File: src/rtl/sram_stream_reader.sv
// Streams LEN consecutive words from a one-cycle-latency SRAM port out as a
// valid/ready stream with a last flag. Optional SRAM_RD_STRIDE_EN adds a STRIDE input.
module sram_stream_reader #(
  parameter int BITS       = 64,
  parameter int ADDR_WIDTH = 15,
  parameter int LEN_WIDTH  = 16,
  parameter int FIFO_DEPTH = 4
) (
  input  logic                  CLK,
  input  logic                  RST,
  input  logic                  START,
  input  logic [ADDR_WIDTH-1:0] START_ADDR,
  input  logic [LEN_WIDTH-1:0]  LEN,
`ifdef SRAM_RD_STRIDE_EN
  input  logic [ADDR_WIDTH-1:0] STRIDE,
`endif
  output logic                  BUSY,
  output logic                  DONE,
  output logic                  CEN,
  output logic [1:0]            WEN,
  output logic [ADDR_WIDTH-1:0] A,
  input  logic [BITS-1:0]       Q,
  output logic                  OUT_VALID,
  input  logic                  OUT_READY,
  output logic [BITS-1:0]       OUT_DATA,
  output logic                  OUT_LAST
);

  localparam int PW = $clog2(FIFO_DEPTH);
  localparam int CW = PW + 1;

  typedef enum logic [1:0] {IDLE, ISSUE, DRAIN} state_t;

  state_t                state;
  logic [ADDR_WIDTH-1:0] addr;
  logic [ADDR_WIDTH-1:0] step;
  logic [LEN_WIDTH-1:0]  remaining;
  logic                  inflight;
  logic                  inflight_last;
  logic [BITS-1:0]       fifo_data [FIFO_DEPTH];
  logic [FIFO_DEPTH-1:0] fifo_last;
  logic [PW-1:0]         wr_ptr;
  logic [PW-1:0]         rd_ptr;
  logic [CW-1:0]         count;
  logic [CW-1:0]         credit_used;
  logic                  issue;
  logic                  push;
  logic                  pop;

`ifdef SRAM_RD_STRIDE_EN
  logic [ADDR_WIDTH-1:0] stride_q;

  always_ff @(posedge CLK) begin
    if (RST)                        stride_q <= '0;
    else if (state == IDLE && START) stride_q <= STRIDE;
  end

  assign step = stride_q;
`else
  assign step = ADDR_WIDTH'(1);
`endif

  // A read reserves a FIFO slot for its return word; the in-flight word counts
  // against the credit so the FIFO can never be overrun.
  assign credit_used = count + CW'(inflight);
  assign issue       = (state == ISSUE) && (credit_used < CW'(FIFO_DEPTH));
  assign push        = inflight;
  assign pop         = OUT_VALID && OUT_READY;

  assign CEN       = ~issue;
  assign WEN       = 2'b11;
  assign A         = addr;
  assign BUSY      = (state != IDLE);
  assign OUT_VALID = (count != '0);
  assign OUT_DATA  = fifo_data[rd_ptr];
  assign OUT_LAST  = OUT_VALID && fifo_last[rd_ptr];

  // NOTE: sequential state uses non-blocking assignments so every register
  // samples pre-edge values, independent of block ordering.
  always_ff @(posedge CLK) begin
    if (RST) begin
      state         <= IDLE;
      addr          <= '0;
      remaining     <= '0;
      inflight      <= 1'b0;
      inflight_last <= 1'b0;
      DONE          <= 1'b0;
    end else begin
      DONE          <= 1'b0;
      inflight      <= issue;
      inflight_last <= issue && (remaining == LEN_WIDTH'(1));
      case (state)
        IDLE: begin
          if (START) begin
            if (LEN == '0) begin
              DONE <= 1'b1;
            end else begin
              addr      <= START_ADDR;
              remaining <= LEN;
              state     <= ISSUE;
            end
          end
        end
        ISSUE: begin
          if (issue) begin
            addr      <= addr + step;
            remaining <= remaining - LEN_WIDTH'(1);
            if (remaining == LEN_WIDTH'(1)) state <= DRAIN;
          end
        end
        DRAIN: begin
          if (pop && OUT_LAST) begin
            state <= IDLE;
            DONE  <= 1'b1;
          end
        end
        default: state <= IDLE;
      endcase
    end
  end

  // NOTE: the FIFO storage is cleared on reset so OUT_DATA reads zero after
  // reset; at this depth that costs only a few reset muxes.
  always_ff @(posedge CLK) begin
    if (RST) begin
      wr_ptr    <= '0;
      rd_ptr    <= '0;
      count     <= '0;
      fifo_last <= '0;
      for (int i = 0; i < FIFO_DEPTH; i++) fifo_data[i] <= '0;
    end else begin
      if (push) begin
        fifo_data[wr_ptr] <= Q;
        fifo_last[wr_ptr] <= inflight_last;
        wr_ptr            <= wr_ptr + PW'(1);
      end
      if (pop) rd_ptr <= rd_ptr + PW'(1);
      case ({push, pop})
        2'b10:   count <= count + CW'(1);
        2'b01:   count <= count - CW'(1);
        default: ;
      endcase
    end
  end

endmodule

File: config.mk
export PLATFORM = ihp-sg13g2
export DESIGN_NAME = sram_stream_reader
export DESIGN_NICKNAME = d
export VERILOG_FILES = /design/src/rtl/sram_stream_reader.sv
export SDC_FILE = /design/constraint.sdc
export NUM_CORES = 1
export LEC_CHECK = 0
export BUFFER_PORTS_ARGS = -buffer_cell sg13g2_buf_2
export CORE_MARGIN = 20
export CORE_UTILIZATION = 40
export CTS_CLUSTER_DIAMETER = 80
export CTS_CLUSTER_SIZE = 5
export DETAILED_ROUTE_END_ITERATION = 12
export PLACE_DENSITY_LB_ADDON = 0.05
export REMOVE_ABC_BUFFERS = 1
export SYNTH_ARGS = -nofsm -noshare
export SYNTH_HDL_FRONTEND = slang
export SYNTH_SLANG_ARGS = --single-unit
File: constraint.sdc
create_clock -name CLK -period 1.3 [get_ports CLK]
set_input_delay 0.39 -clock CLK [delete_from_list [all_inputs] [get_ports CLK]]
set_output_delay 0.39 -clock CLK [all_outputs]
set_load 0.01 [all_outputs]
# Word level (Yosys, flattened, before mapping)

Memory sizes are Yosys's and may differ from the RTL's. A register that Yosys moved wholly into a read port is not among the register bits.
Index checks and enable logic that the tools add are counted.

Add/sub/neg operators: 7
$lt $le $gt $ge: 4
Eq/ne operators: 10
Multiplexer cells: 34
Bitwise operators: 1
Reduce and logical (&&, ||, !) cells: 15

Operators by type and width:

| cell                    | number |
|---|---|
| $mux W64                | 1 |
| $reduce_or A64 Y1       | 1 |
| $mux W16                | 3 |
| $mux W15                | 3 |
| $pmux W16 S2            | 1 |
| $pmux W15 S2            | 1 |
| $eq A16 B1 Y1 const B   | 1 |
| $logic_not A16 Y1       | 1 |
| $mux W2                 | 8 |
| $sub A16 B1 Y16 const B | 1 |
| $add A15 B1 Y15 const B | 1 |
| $mux W1                 | 11 |
| $ne A2 B2 Y1 const B    | 4 |
| $logic_and A1 B1 Y1     | 6 |
| $lt A2 B3 Y1 const B    | 2 |
| $pmux W2 S3             | 1 |
| $pmux W3 S2             | 1 |
| $reduce_bool A2 Y1      | 3 |
| $reduce_and A5 Y1       | 1 |
| $add A2 B1 Y2 const B   | 2 |
| $bwmux W4               | 1 |
| $eq A2 B1 Y1 const B    | 2 |
| $eq A2 B2 Y1 const B    | 2 |
| $reduce_and A4 Y1       | 1 |
| 12 further kinds        | 12 |

Flip-flop bits (word level): 47
Bits in writable memories: 256
Output and inout port bits: 86
Word-level logic and storage cells: 82
Memories kept: 1

Memory list:

| memory    | words | width | read ports | clocked after Yosys merged registers in | wr ports | RTL line | RTL |
|---|---|---|---|---|---|---|---|
| fifo_data | 4     | 64    | 1          | 1                                       | 4        | 40       | `logic [BITS-1:0] fifo_data [FIFO_DEPTH];` |

# Logic depth before layout (Yosys ltp)

Gate-level depths: netlist of run 1.

Depth after elaboration: 6
Depth in mapped cells: 8

# Least setup slack after synthesis of run 1

No wires, ideal clock.

Path kind: flip-flop to output port
Start point: register (tool-made name)
End point: output OUT_DATA[10]
Data arrival time: 0.934 ns
Required time: 0.910 ns
Slack: -0.024 ns
Cell stages (with the launch flop): 4
Path through: dfrbpq_1 buf_1 buf_2 mux4_1

RTL lines:

| item      | RTL line | RTL |
|---|---|---|
| to (decl) | 25       | `output logic [BITS-1:0] OUT_DATA,` |

# Worst setup path in the final report of run 1

Start point: register count[0]
End point: register inflight

Word-level cells in the longest chain between the ends: 3

RTL lines:

| item                   | RTL line | RTL |
|---|---|---|
| from (decl)            | 44       | `logic [CW-1:0] count;` |
| from (signal assigned) | 139      | `2'b10: count <= count + CW'(1);` |
| from (signal assigned) | 140      | `2'b01: count <= count - CW'(1);` |
| $add A3 B1 Y3          | 65       | `assign credit_used = count + CW'(inflight);` |
| $lt A3 B3 Y1           | 66       | `assign issue = (state == ISSUE) && (credit_used < CW'(FIFO_DEPTH));` |
| $logic_and A1 B1 Y1    | 66       |  |
| to (signal assigned)   | 90       | `inflight <= issue;` |
| to (decl)              | 38       | `logic inflight;` |

No other way between the ends.
A chain may end at the register's enable or synchronous reset.

==> impl_metrics.tcl, run 1 <==
set metrics [dict create \
    drt.antenna.violating_nets 0 \
    p_seq_share_pct 44.4 \
    grt_max_degree 17 \
    rsz0062_at_grt "yes" \
    synth.mux.area_fraction_pct 8.91 \
    synth-compound-area-share_pct 12.3 \
    worstSetupEndpointType "flop" \
    sw_frac_of_total_pct 17.2 \
    n_antenna_cell 0 \
    final_nets 2428 \
    period_minus_slack_ns 1.56 \
    ios 185 \
    hold_path.class "in -> reg" \
    violations "max-fanout violations, negative setup slack" \
    grt_pass1_wl_mm 99.2 \
    multi_input_area_um2 11600 \
    worst-r2r-setup-slack_ns -0.26 \
    arrival_ns 1.83 \
    die_h_um 304 \
    rows 69 \
    worstPathCellList "nand3_1 > xnor2_1 > buf_1 > or2_1 > buf_1 > buf_1 > buf_1 > buf_1 > buf_1 > buf_1 > buf_1 > buf_1 > buf_1 > buf_1 > buf_1 > buf_2 > nor2_2" \
    grt_use_total_pct 9.08 \
    tightest_slew_ns 0.238 \
    cts_hold_buf 0 \
    required_ns 1.57 \
    cp-endpoint "inflight$_SDFF_PP0_" \
    place_congestion 0.542 \
    finClkSkew_ns 0.0144 \
    finalWirelength_mm 64.8 \
    avgRoutedWirePerCell_um 27.8 \
    cts_made_buffers 78 \
    synth.area.top_cells "dfrbpq_1 54%, nand2_1 11%, a21oi_1 9.7%" \
    worst_slack_ns -0.257 \
    netSwitchingPower_mw 5.07 \
    clkTransAtPathRegs_ns 0.02 \
    comb_power_share_pct 13.1 \
    htreeDepth 4 \
    synth-seq-area-share_pct 53.7 \
    crit_start "count[0]$_SDFFE_PP0P_" \
    critPathLaunchType "flop" \
    worst_path_max_delay_cell "dfrbpq_2" \
    netlist-cell-type-count 34 \
    fin_util_pct 55.6 \
    max_freq_mhz 642 \
    critPathMaxStageDelay_ns 0.19 \
    drv_fanout 1 \
    rr_worst_depth 17 \
    initial_core_util_pct 40.5 \
    slew_headroom_pct 90.5 \
    synth_seq_cells 305 \
    synth_xor_area_share_pct 0.313 \
    design.die.area_um2 92200 \
    maxCapViolCount 0 \
    drive_gt1_share_pct 20.1 \
    pre_cts_slack_ns -0.217 \
    r2r_start "count[0]$_SDFFE_PP0P_" \
    synth-simple-area-share_pct 19.6 \
    vdd_drop_max_uv 20200 \
    internal-power_mw 24.4 \
    cts_root_buf "buf_8" \
    area_growth_pct 37.3 \
    yosysTopAreaCell "dfrbpq_1" \
    drc 0 \
    via_per_inst 5.70 \
    critPathTopFamily "buffers and inverters" \
    synthFlopType "dfrbpq_1" \
    clock-sinks 305 \
    avgSynthCellArea_um2 17.4 \
    die_x_um 304 \
    n_fill_cell 3748 \
    fin_crit_sh_pct 120 \
    yosysTopAreaCellShare_pct 53.7 \
    clk_latency_ns 0.40 \
    vias 13300 \
    status "complete, but fails checks" \
    synth_cells 1596 \
    well_tap_count 0 \
    seq_area_um2 15000 \
    ys_top_cells_by_count "433 x nand2_1, 305 x dfrbpq_1, 296 x a21oi_1, 144 x nand3_1, 111 x buf_1" \
    cpMostUsedCell "buf_1" \
    dp_hpwl_mm 48.6 \
    critPathMaxFanout 2 \
    setup_viol 80 \
    p_leak_nw 2150 \
    drtIter0Drc 572 \
    synth_comb_area_leader "simple AND/OR/NAND/NOR gates" \
    drt_first_pass_iters 5 \
    cp_num_buf_inv 13 \
    yosysMostFrequentCell "nand2_1" \
    grt_pass1_vias 14000 \
    core_region_area_um2 68600 \
    slew_violations 0 \
    powerDensity_nw_per_um2 772 \
    overflow 0 \
    worstSetupPathType "reg -> reg" \
    cts_tree "done" \
    r2r_end "inflight$_SDFF_PP0_" \
    tns_ns -15.19 \
    port_buffers 182 \
    cp_num_cells 17 \
    hold_viol_final 0 \
    antenna_found_initial 0 \
    netlist_area_um2 27800 \
    ys_warn_count 1 \
    pwr-share-clk_pct 42.4 \
    cts_buffer_depth 3 \
]
==> worst reg2reg max path: cells and delay by family (launching register included) <==
| family | cells | stage delay, ns |
|---|---|---|
| buffers and inverters | 13 | 0.88 |
| flip-flops | 1 | 0.19 |
| AND/OR/NAND/NOR | 3 | 0.24 |
| XOR/XNOR | 1 | 0.13 |
==> power by group through the flow <==
stage	Combinational (mW)	Clock (mW)	Sequential (mW)
after floorplan	2.18	0	13.5
after global placement	3.35	0	13.2
after detailed placement	3.35	0	13.2
after CTS	3.68	12.6	13.1
after global routing	4.10	13.0	13.1
final	3.88	12.5	13.1
==> repair_timing <==
item / 4_1_cts / 5_1_grt
setup endpoints to repair: 81 / 297
pin swaps: 16 / 20
setup buffers: 29 / 15
resized for setup: 68 / 91
==> logic make-up (layout without fill, tap and decap cells) <==
family	Yosys count	in the layout
and+or+nand+nor	683	683
other	1	307
xor gates and xnor gates	6	6
DFF	305	305
AOI/OAI and AO/OA	366	366
muxes	65	65
buffers and inverters	170	598
==> state kept, by name (all words and copies together), names as in the netlist, named ones only <==
| signal | count |
|---|---|
| rd_ptr | 2 |
| inflight | 1 |
| state | 2 |
| DONE | 1 |
| remaining | 16 |
| wr_ptr | 2 |
| fifo_data | 256 |
| inflight_last | 1 |
| A | 15 |
| fifo_last | 4 |
| count | 3 |
==> layer usage <==
| layer | share of wire, % | vias up | wire (µm) | GRT usage, % |
|---|---|---|---|---|
| Metal3 | 45 | 176 | 29300 | 14.8 |
| Metal5 | 0.0093 | - | 6 | 0 |
| Metal1 | - | 7009 | - | - |
| Metal2 | 53 | 6094 | 34400 | 22.2 |
| Metal4 | 1.8 | 2 | 1150 | 0 |
==> placed cells by master (no fill, tap or decap), drive strengths merged <==
master | Yosys | routed
or2 | 13 | 13
a21oi | 296 | 296
nor2b | 13 | 13
a221oi | 9 | 9
tiehi | 1 | 307
xnor2 | 3 | 3
a22oi | 2 | 2
o21ai | 44 | 44
mux4 | 65 | 65
inv | 22 | 22
nor2 | 25 | 25
nand2b | 13 | 13
nor4 | 8 | 8
or3 | 2 | 2
and4 | 1 | 1
and3 | 4 | 4
and2 | 9 | 9
nor3 | 7 | 7
dfrbpq | 305 | 305
nand4 | 8 | 8
nand3b | 1 | 1
nand3 | 144 | 144
nand2 | 434 | 434
xor2 | 3 | 3
buf | 148 | 576
or4 | 1 | 1
a21o | 15 | 15
==> worst min path at each step <==
| stage | start | end | slack (ns) | cells past startpoint |
|---|---|---|---|---|
| final | Q[48] | fifo_data[2][48]$_SDFFCE_PN0P_ | 0.18 | 3 |
| after global routing | Q[55] | fifo_data[2][55]$_SDFFCE_PN0P_ | 0.11 | 3 |
| after CTS | Q[25] | fifo_data[2][25]$_SDFFCE_PN0P_ | 0.14 | 3 |
| after detailed placement | fifo_data[2][7]$_SDFFCE_PN0P_ | fifo_data[2][7]$_SDFFCE_PN0P_ | 0.29 | 2 |
| after global placement | fifo_data[1][37]$_SDFFCE_PN0P_ | fifo_data[1][37]$_SDFFCE_PN0P_ | 0.28 | 2 |
| after floorplan | fifo_data[1][0]$_SDFFCE_PN0P_ | fifo_data[1][0]$_SDFFCE_PN0P_ | 0.27 | 2 |
==> stage by stage <==
stage	instances	power [mW]	hold WS, ns	area, µm²
floorplan	1754	15.6	0.271	28700
global placement	2207	16.5	0.284	33100
detailed placement	2208	16.5	0.289	33100
CTS	2318	29.4	0.137	37500
global route	2330	30.3	0.113	38200
finish	2330	29.5	0.184	38200
==> area by class of cell <==
| type | count | area share (%) |
|---|---|---|
| clock buffers | 81 | 9.57 |
| inverters | 22 | 0.347 |
| multi-input cells | 1120 | 30.4 |
| flip-flops and latches | 305 | 39.2 |
| tie cells | 307 | 5.84 |
| repair buffers | 495 | 14.7 |
(Power assumes the default switching activity.)
==> inputs of run 2 (changes only) <==
- clock period: 1.3 -> 1.9 ns (I/O delays scaled with it)
==> impl_metrics.tcl, run 2 (synthesis gave the netlist of run 1 again) <==
set metrics [dict create \
    arrival_ns 1.24 \
    max_freq_mhz 552 \
    hold_viol_final 0 \
    rr_worst_depth 8 \
    violations "max-fanout violations" \
    largest_reg_flops 256 \
    drtIter0Drc 510 \
    htreeDepth 4 \
    well_tap_count 0 \
    vias 13000 \
    drt.antenna.violating_nets 0 \
    slew_violations 0 \
    dp_hpwl_mm 47.4 \
    overflow 0 \
    cp_num_buf_inv 3 \
    avgRoutedWirePerCell_um 28.1 \
    core_region_area_um2 68600 \
    r2r_start "inflight$_SDFF_PP0_" \
    via_per_inst 5.79 \
    grt_pass1_vias 13800 \
    initial_core_util_pct 40.5 \
    cts_tree "done" \
    period_minus_slack_ns 1.81 \
    powerDensity_nw_per_um2 548 \
    rows 69 \
    worst_slack_ns 0.0894 \
    r2r_end "remaining[10]$_SDFFE_PP0P_" \
    cts_buffer_depth 3 \
    die_x_um 304 \
    hold_path.class "reg -> reg" \
    cp_num_cells 4 \
    ios 185 \
    vdd_drop_max_uv 11000 \
    cts_made_buffers 78 \
    cts_hold_buf 0 \
    rsz0062_at_grt "no" \
    p_leak_nw 2230 \
    grt_pass1_wl_mm 97.2 \
    maxCapViolCount 0 \
    pre_cts_slack_ns 0.0379 \
    required_ns 1.33 \
    tightest_slew_ns 0.337 \
    finClkSkew_ns 0.00751 \
    port_buffers 182 \
    die_h_um 304 \
    final_area_um2 36000 \
    fin_total_pwr_mw 19.8 \
    critPathMaxFanout 5 \
    cts_root_buf "buf_8" \
    design.die.area_um2 92200 \
    clkTransAtPathRegs_ns 0.02 \
    antenna_found_initial 0 \
    drt_first_pass_iters 4 \
    worstPathCellList "buf_8 > buf_4 > mux4_1 > buf_2" \
    worst_path_max_delay_cell "mux4_1" \
    largest_register "fifo_data" \
    worst-r2r-setup-slack_ns 0.23 \
    grt_use_total_pct 8.88 \
    drv_fanout 1 \
    place_area_um2 32300 \
    status "complete, but fails checks" \
    critPathMaxStageDelay_ns 0.27 \
    worstSetupPathType "reg -> out" \
    slew_headroom_pct 86.5 \
    layout_commonest_cell "nand2_1" \
    critPathLaunchType "flop" \
    finalWirelength_mm 62.9 \
    fin_crit_sh_pct 95.3 \
    setup_viol 0 \
    mostFrequentLayoutCells "433 x nand2_1, 307 x tiehi, 304 x dfrbpq_1" \
    drc 0 \
    worstSetupEndpointType "output port" \
    clock-sinks 305 \
    clk_latency_ns 0.39 \
    critPathTopFamily "buffers and inverters" \
    grt_max_degree 17 \
    holdPathEnd "fifo_data[2][7]$_SDFFCE_PN0P_" \
    final_nets 2337 \
    place_congestion 0.544 \
    drive_gt1_share_pct 14.6 \
    n_antenna_cell 0 \
    hold_path_startpoint "fifo_data[2][7]$_SDFFCE_PN0P_" \
    area_growth_pct 29.6 \
    whs_path_depth 2 \
]
==> run 2: worst max path at each step <==
stage | to | slack (ns) | start
final | OUT_DATA[11] | 0.09 | flop
after global routing | OUT_DATA[14] | 0.002 | flop
after CTS | OUT_DATA[11] | 0.008 | flop
after detailed placement | remaining[14]$_SDFFE_PP0P_ | 0.04 | LEN[10]
after global placement | remaining[5]$_SDFFE_PP0P_ | 0.06 | LEN[10]
after floorplan | A[11]$_SDFFE_PP0P_ | -2.14 | inflight$_SDFF_PP0_
==> run 2: layout make-up <==
class / instances / area, µm²
inverter: 22 / 120
sequential: 305 / 14900
tie: 307 / 2230
clock buffer: 81 / 3650
multi-input combinational: 1120 / 11400
timing repair buffer: 404 / 3640
fill: 3884 / 32600
==> run 2: layer usage <==
metal | GRT usage [%] | routed length [µm]
Metal2 | 21.4 | 33400
Metal3 | 14.7 | 28700
Metal5 | 0 | 0
Metal4 | 0.00461 | 871
==> run 2: worst register-to-register path, stage delays in order (launching register included) <==
cell and delay (ns):
dfrbpq_1 0.27, nand3_1 0.13, xnor2_1 0.15, buf_1 0.10
a221oi_1 0.28, buf_1 0.20, buf_1 0.18, nand2_1 0.08
a221oi_1 0.15
==> run 2: report_power, final <==
part,internal [mW],switching (mW)
logic,1.34,0.859
clock network,6.13,2.43
registers,8.89,0.0973
total,16.4,3.39
==> run 2: through the flow <==
stage	util [%]	cells	setup TNS [ns]	hold slack, ns
after CTS	52.5	2237	0	0.295
final	52.5	2239	0	0.291
after global placement	47.0	2156	0	0.283
after floorplan	-	1754	-480.41	0.271
after detailed placement	47.0	2156	0	0.289
after global routing	52.5	2239	0	0.306
==> run 2: repair_timing <==
| item | in CTS | in global routing |
|---|---|---|
| setup buffers | 0 | 2 |
| hold endpoints to repair | 0 | 0 |
| gates resized for setup | 13 | 6 |
| pin swaps | 0 | 1 |
| setup endpoints to repair | 57 | 28 |
==> inputs of run 3 (changes only) <==
- CELL_PAD_IN_SITES_DETAIL_PLACEMENT: unset -> 0
- CELL_PAD_IN_SITES_GLOBAL_PLACEMENT: unset -> 1
==> impl_metrics.tcl, run 3 (synthesis gave the netlist of run 1 again) <==
set metrics [dict create \
    die_x_um 304 \
    initial_core_util_pct 40.5 \
    worst-r2r-setup-slack_ns 0.25 \
    powerDensity_nw_per_um2 550 \
    cts_root_buf "buf_8" \
    antenna_found_initial 0 \
    critPathLaunchType "flop" \
    drt.antenna.violating_nets 0 \
    cts_buffer_depth 3 \
    drc 0 \
    critPathMaxStageDelay_ns 0.27 \
    n_antenna_cell 0 \
    holdPathEnd "fifo_data[0][21]$_SDFFCE_PN0P_" \
    hold_path.class "reg -> reg" \
    worstSetupEndpointType "output port" \
    setup_viol 0 \
    ios 185 \
    clock-sinks 305 \
    layout_commonest_cell "nand2_1" \
    design.die.area_um2 92200 \
    grt_max_degree 17 \
    tightest_slew_ns 0.305 \
    core_region_area_um2 68600 \
    max_freq_mhz 557 \
    hold_path_startpoint "fifo_data[0][21]$_SDFFCE_PN0P_" \
    vias 12900 \
    htreeDepth 4 \
    grt_pass1_vias 13800 \
    drv_fanout 1 \
    slew_violations 0 \
    fin_util_pct 52.6 \
    worstSetupPathType "reg -> out" \
    die_h_um 304 \
    grt_use_total_pct 9.03 \
    cts_hold_buf 0 \
    r2r_start "count[1]$_SDFFE_PP0P_" \
    rows 69 \
    hold_viol_final 0 \
    r2r_end "A[11]$_SDFFE_PP0P_" \
    largest_reg_flops 256 \
    whs_path_depth 2 \
    required_ns 1.33 \
    drtIter0Drc 464 \
    finalWirelength_mm 63.8 \
    critPathTopFamily "buffers and inverters" \
    clkTransAtPathRegs_ns 0.02 \
    period_minus_slack_ns 1.80 \
    drive_gt1_share_pct 14.9 \
    status "complete, but fails checks" \
    mostFrequentLayoutCells "433 x nand2_1, 307 x tiehi, 303 x dfrbpq_1" \
    port_buffers 182 \
    overflow 0 \
    finClkSkew_ns 0.00564 \
    largest_register "fifo_data" \
    arrival_ns 1.23 \
    via_per_inst 5.74 \
    violations "max-fanout violations" \
    cp_num_buf_inv 3 \
    avgRoutedWirePerCell_um 28.4 \
    p_leak_nw 2220 \
    dp_hpwl_mm 48.7 \
    cts_made_buffers 79 \
    worst_path_max_delay_cell "mux4_1" \
    fin_total_pwr_mw 19.9 \
    well_tap_count 0 \
    slew_headroom_pct 87.8 \
    cts_tree "done" \
    place_congestion 0.535 \
    rr_worst_depth 8 \
    area_growth_pct 29.9 \
    critPathMaxFanout 8 \
    worstPathCellList "buf_8 > buf_8 > mux4_1 > buf_2" \
    drt_first_pass_iters 4 \
    vdd_drop_max_uv 16400 \
    maxCapViolCount 0 \
    fin_crit_sh_pct 94.6 \
    grt_pass1_wl_mm 98.0 \
    final_nets 2342 \
    cpMostUsedCell "buf_8" \
    clk_latency_ns 0.40 \
]
==> run 3: layout make-up <==
class	instances	area (µm²)
Multi-Input combinational cell	1120	11400
Clock inverter	2	10.9
Inverter	22	122
Tie cell	307	2230
Sequential cell	305	14900
Fill cell	3912	32500
Clock buffer	82	3680
Timing Repair Buffer	408	3690
==> run 3: worst max path at each step <==
stage / start / end / slack, ns / cells past startpoint
2_1_floorplan: inflight$_SDFF_PP0_ / A[11]$_SDFFE_PP0P_ / -2.14 / 5
3_3_place_gp: LEN[14] / A[11]$_SDFFE_PP0P_ / 0.12 / 8
3_5_place_dp: LEN[14] / A[11]$_SDFFE_PP0P_ / 0.10 / 8
4_1_cts: flop / OUT_DATA[19] / 0.02 / 4
5_1_grt: flop / OUT_DATA[60] / -0.0007 / 4
6_report: flop / OUT_DATA[42] / 0.10 / 4
==> run 3: what timing repair did <==
action	CTS	global route
setup buffers	0	1
endpoints found under the setup margin	57	45
pin swaps	0	1
resized for setup	19	20
==> run 3: report_power, final <==
part / internal (mW) / switching, mW / total, mW
sequential: 8.89 / 0.0900 / 8.98
clock: 6.18 / 2.46 / 8.64
combinational: 1.36 / 0.879 / 2.24
==> run 3: tightest hold or removal path, cell delays in order, from the launching register on <==
cell	delay, ns
dfrbpq_1	0.17
nand2_1	0.04
a21oi_1	0.05
==> run 3: per-stage QoR <==
stage                     setup WS, ns   TNS [ns]  area (µm²)  instances  hold WS, ns
after floorplan                  -2.14    -480.41       28700       1754        0.271
after global placement           0.121          0       32200       2161        0.282
after detailed placement         0.101          0       32200       2161        0.287
after CTS                       0.0159          0       36000       2245        0.293
after global routing         -0.000683  -0.000683       36100       2246        0.307
final                            0.103          0       36100       2246        0.293
==> run 3: routing by layer <==
metal / part of all wire, % / up-vias / wire length (µm) / global-route usage (%)
Metal1: - / 6818 / - / -
Metal5: 0.0063 / - / 4 / 0
Metal4: 0.96 / 2 / 611 / 0
Metal2: 52 / 5970 / 33300 / 21.4
Metal3: 47 / 93 / 29900 / 15.3
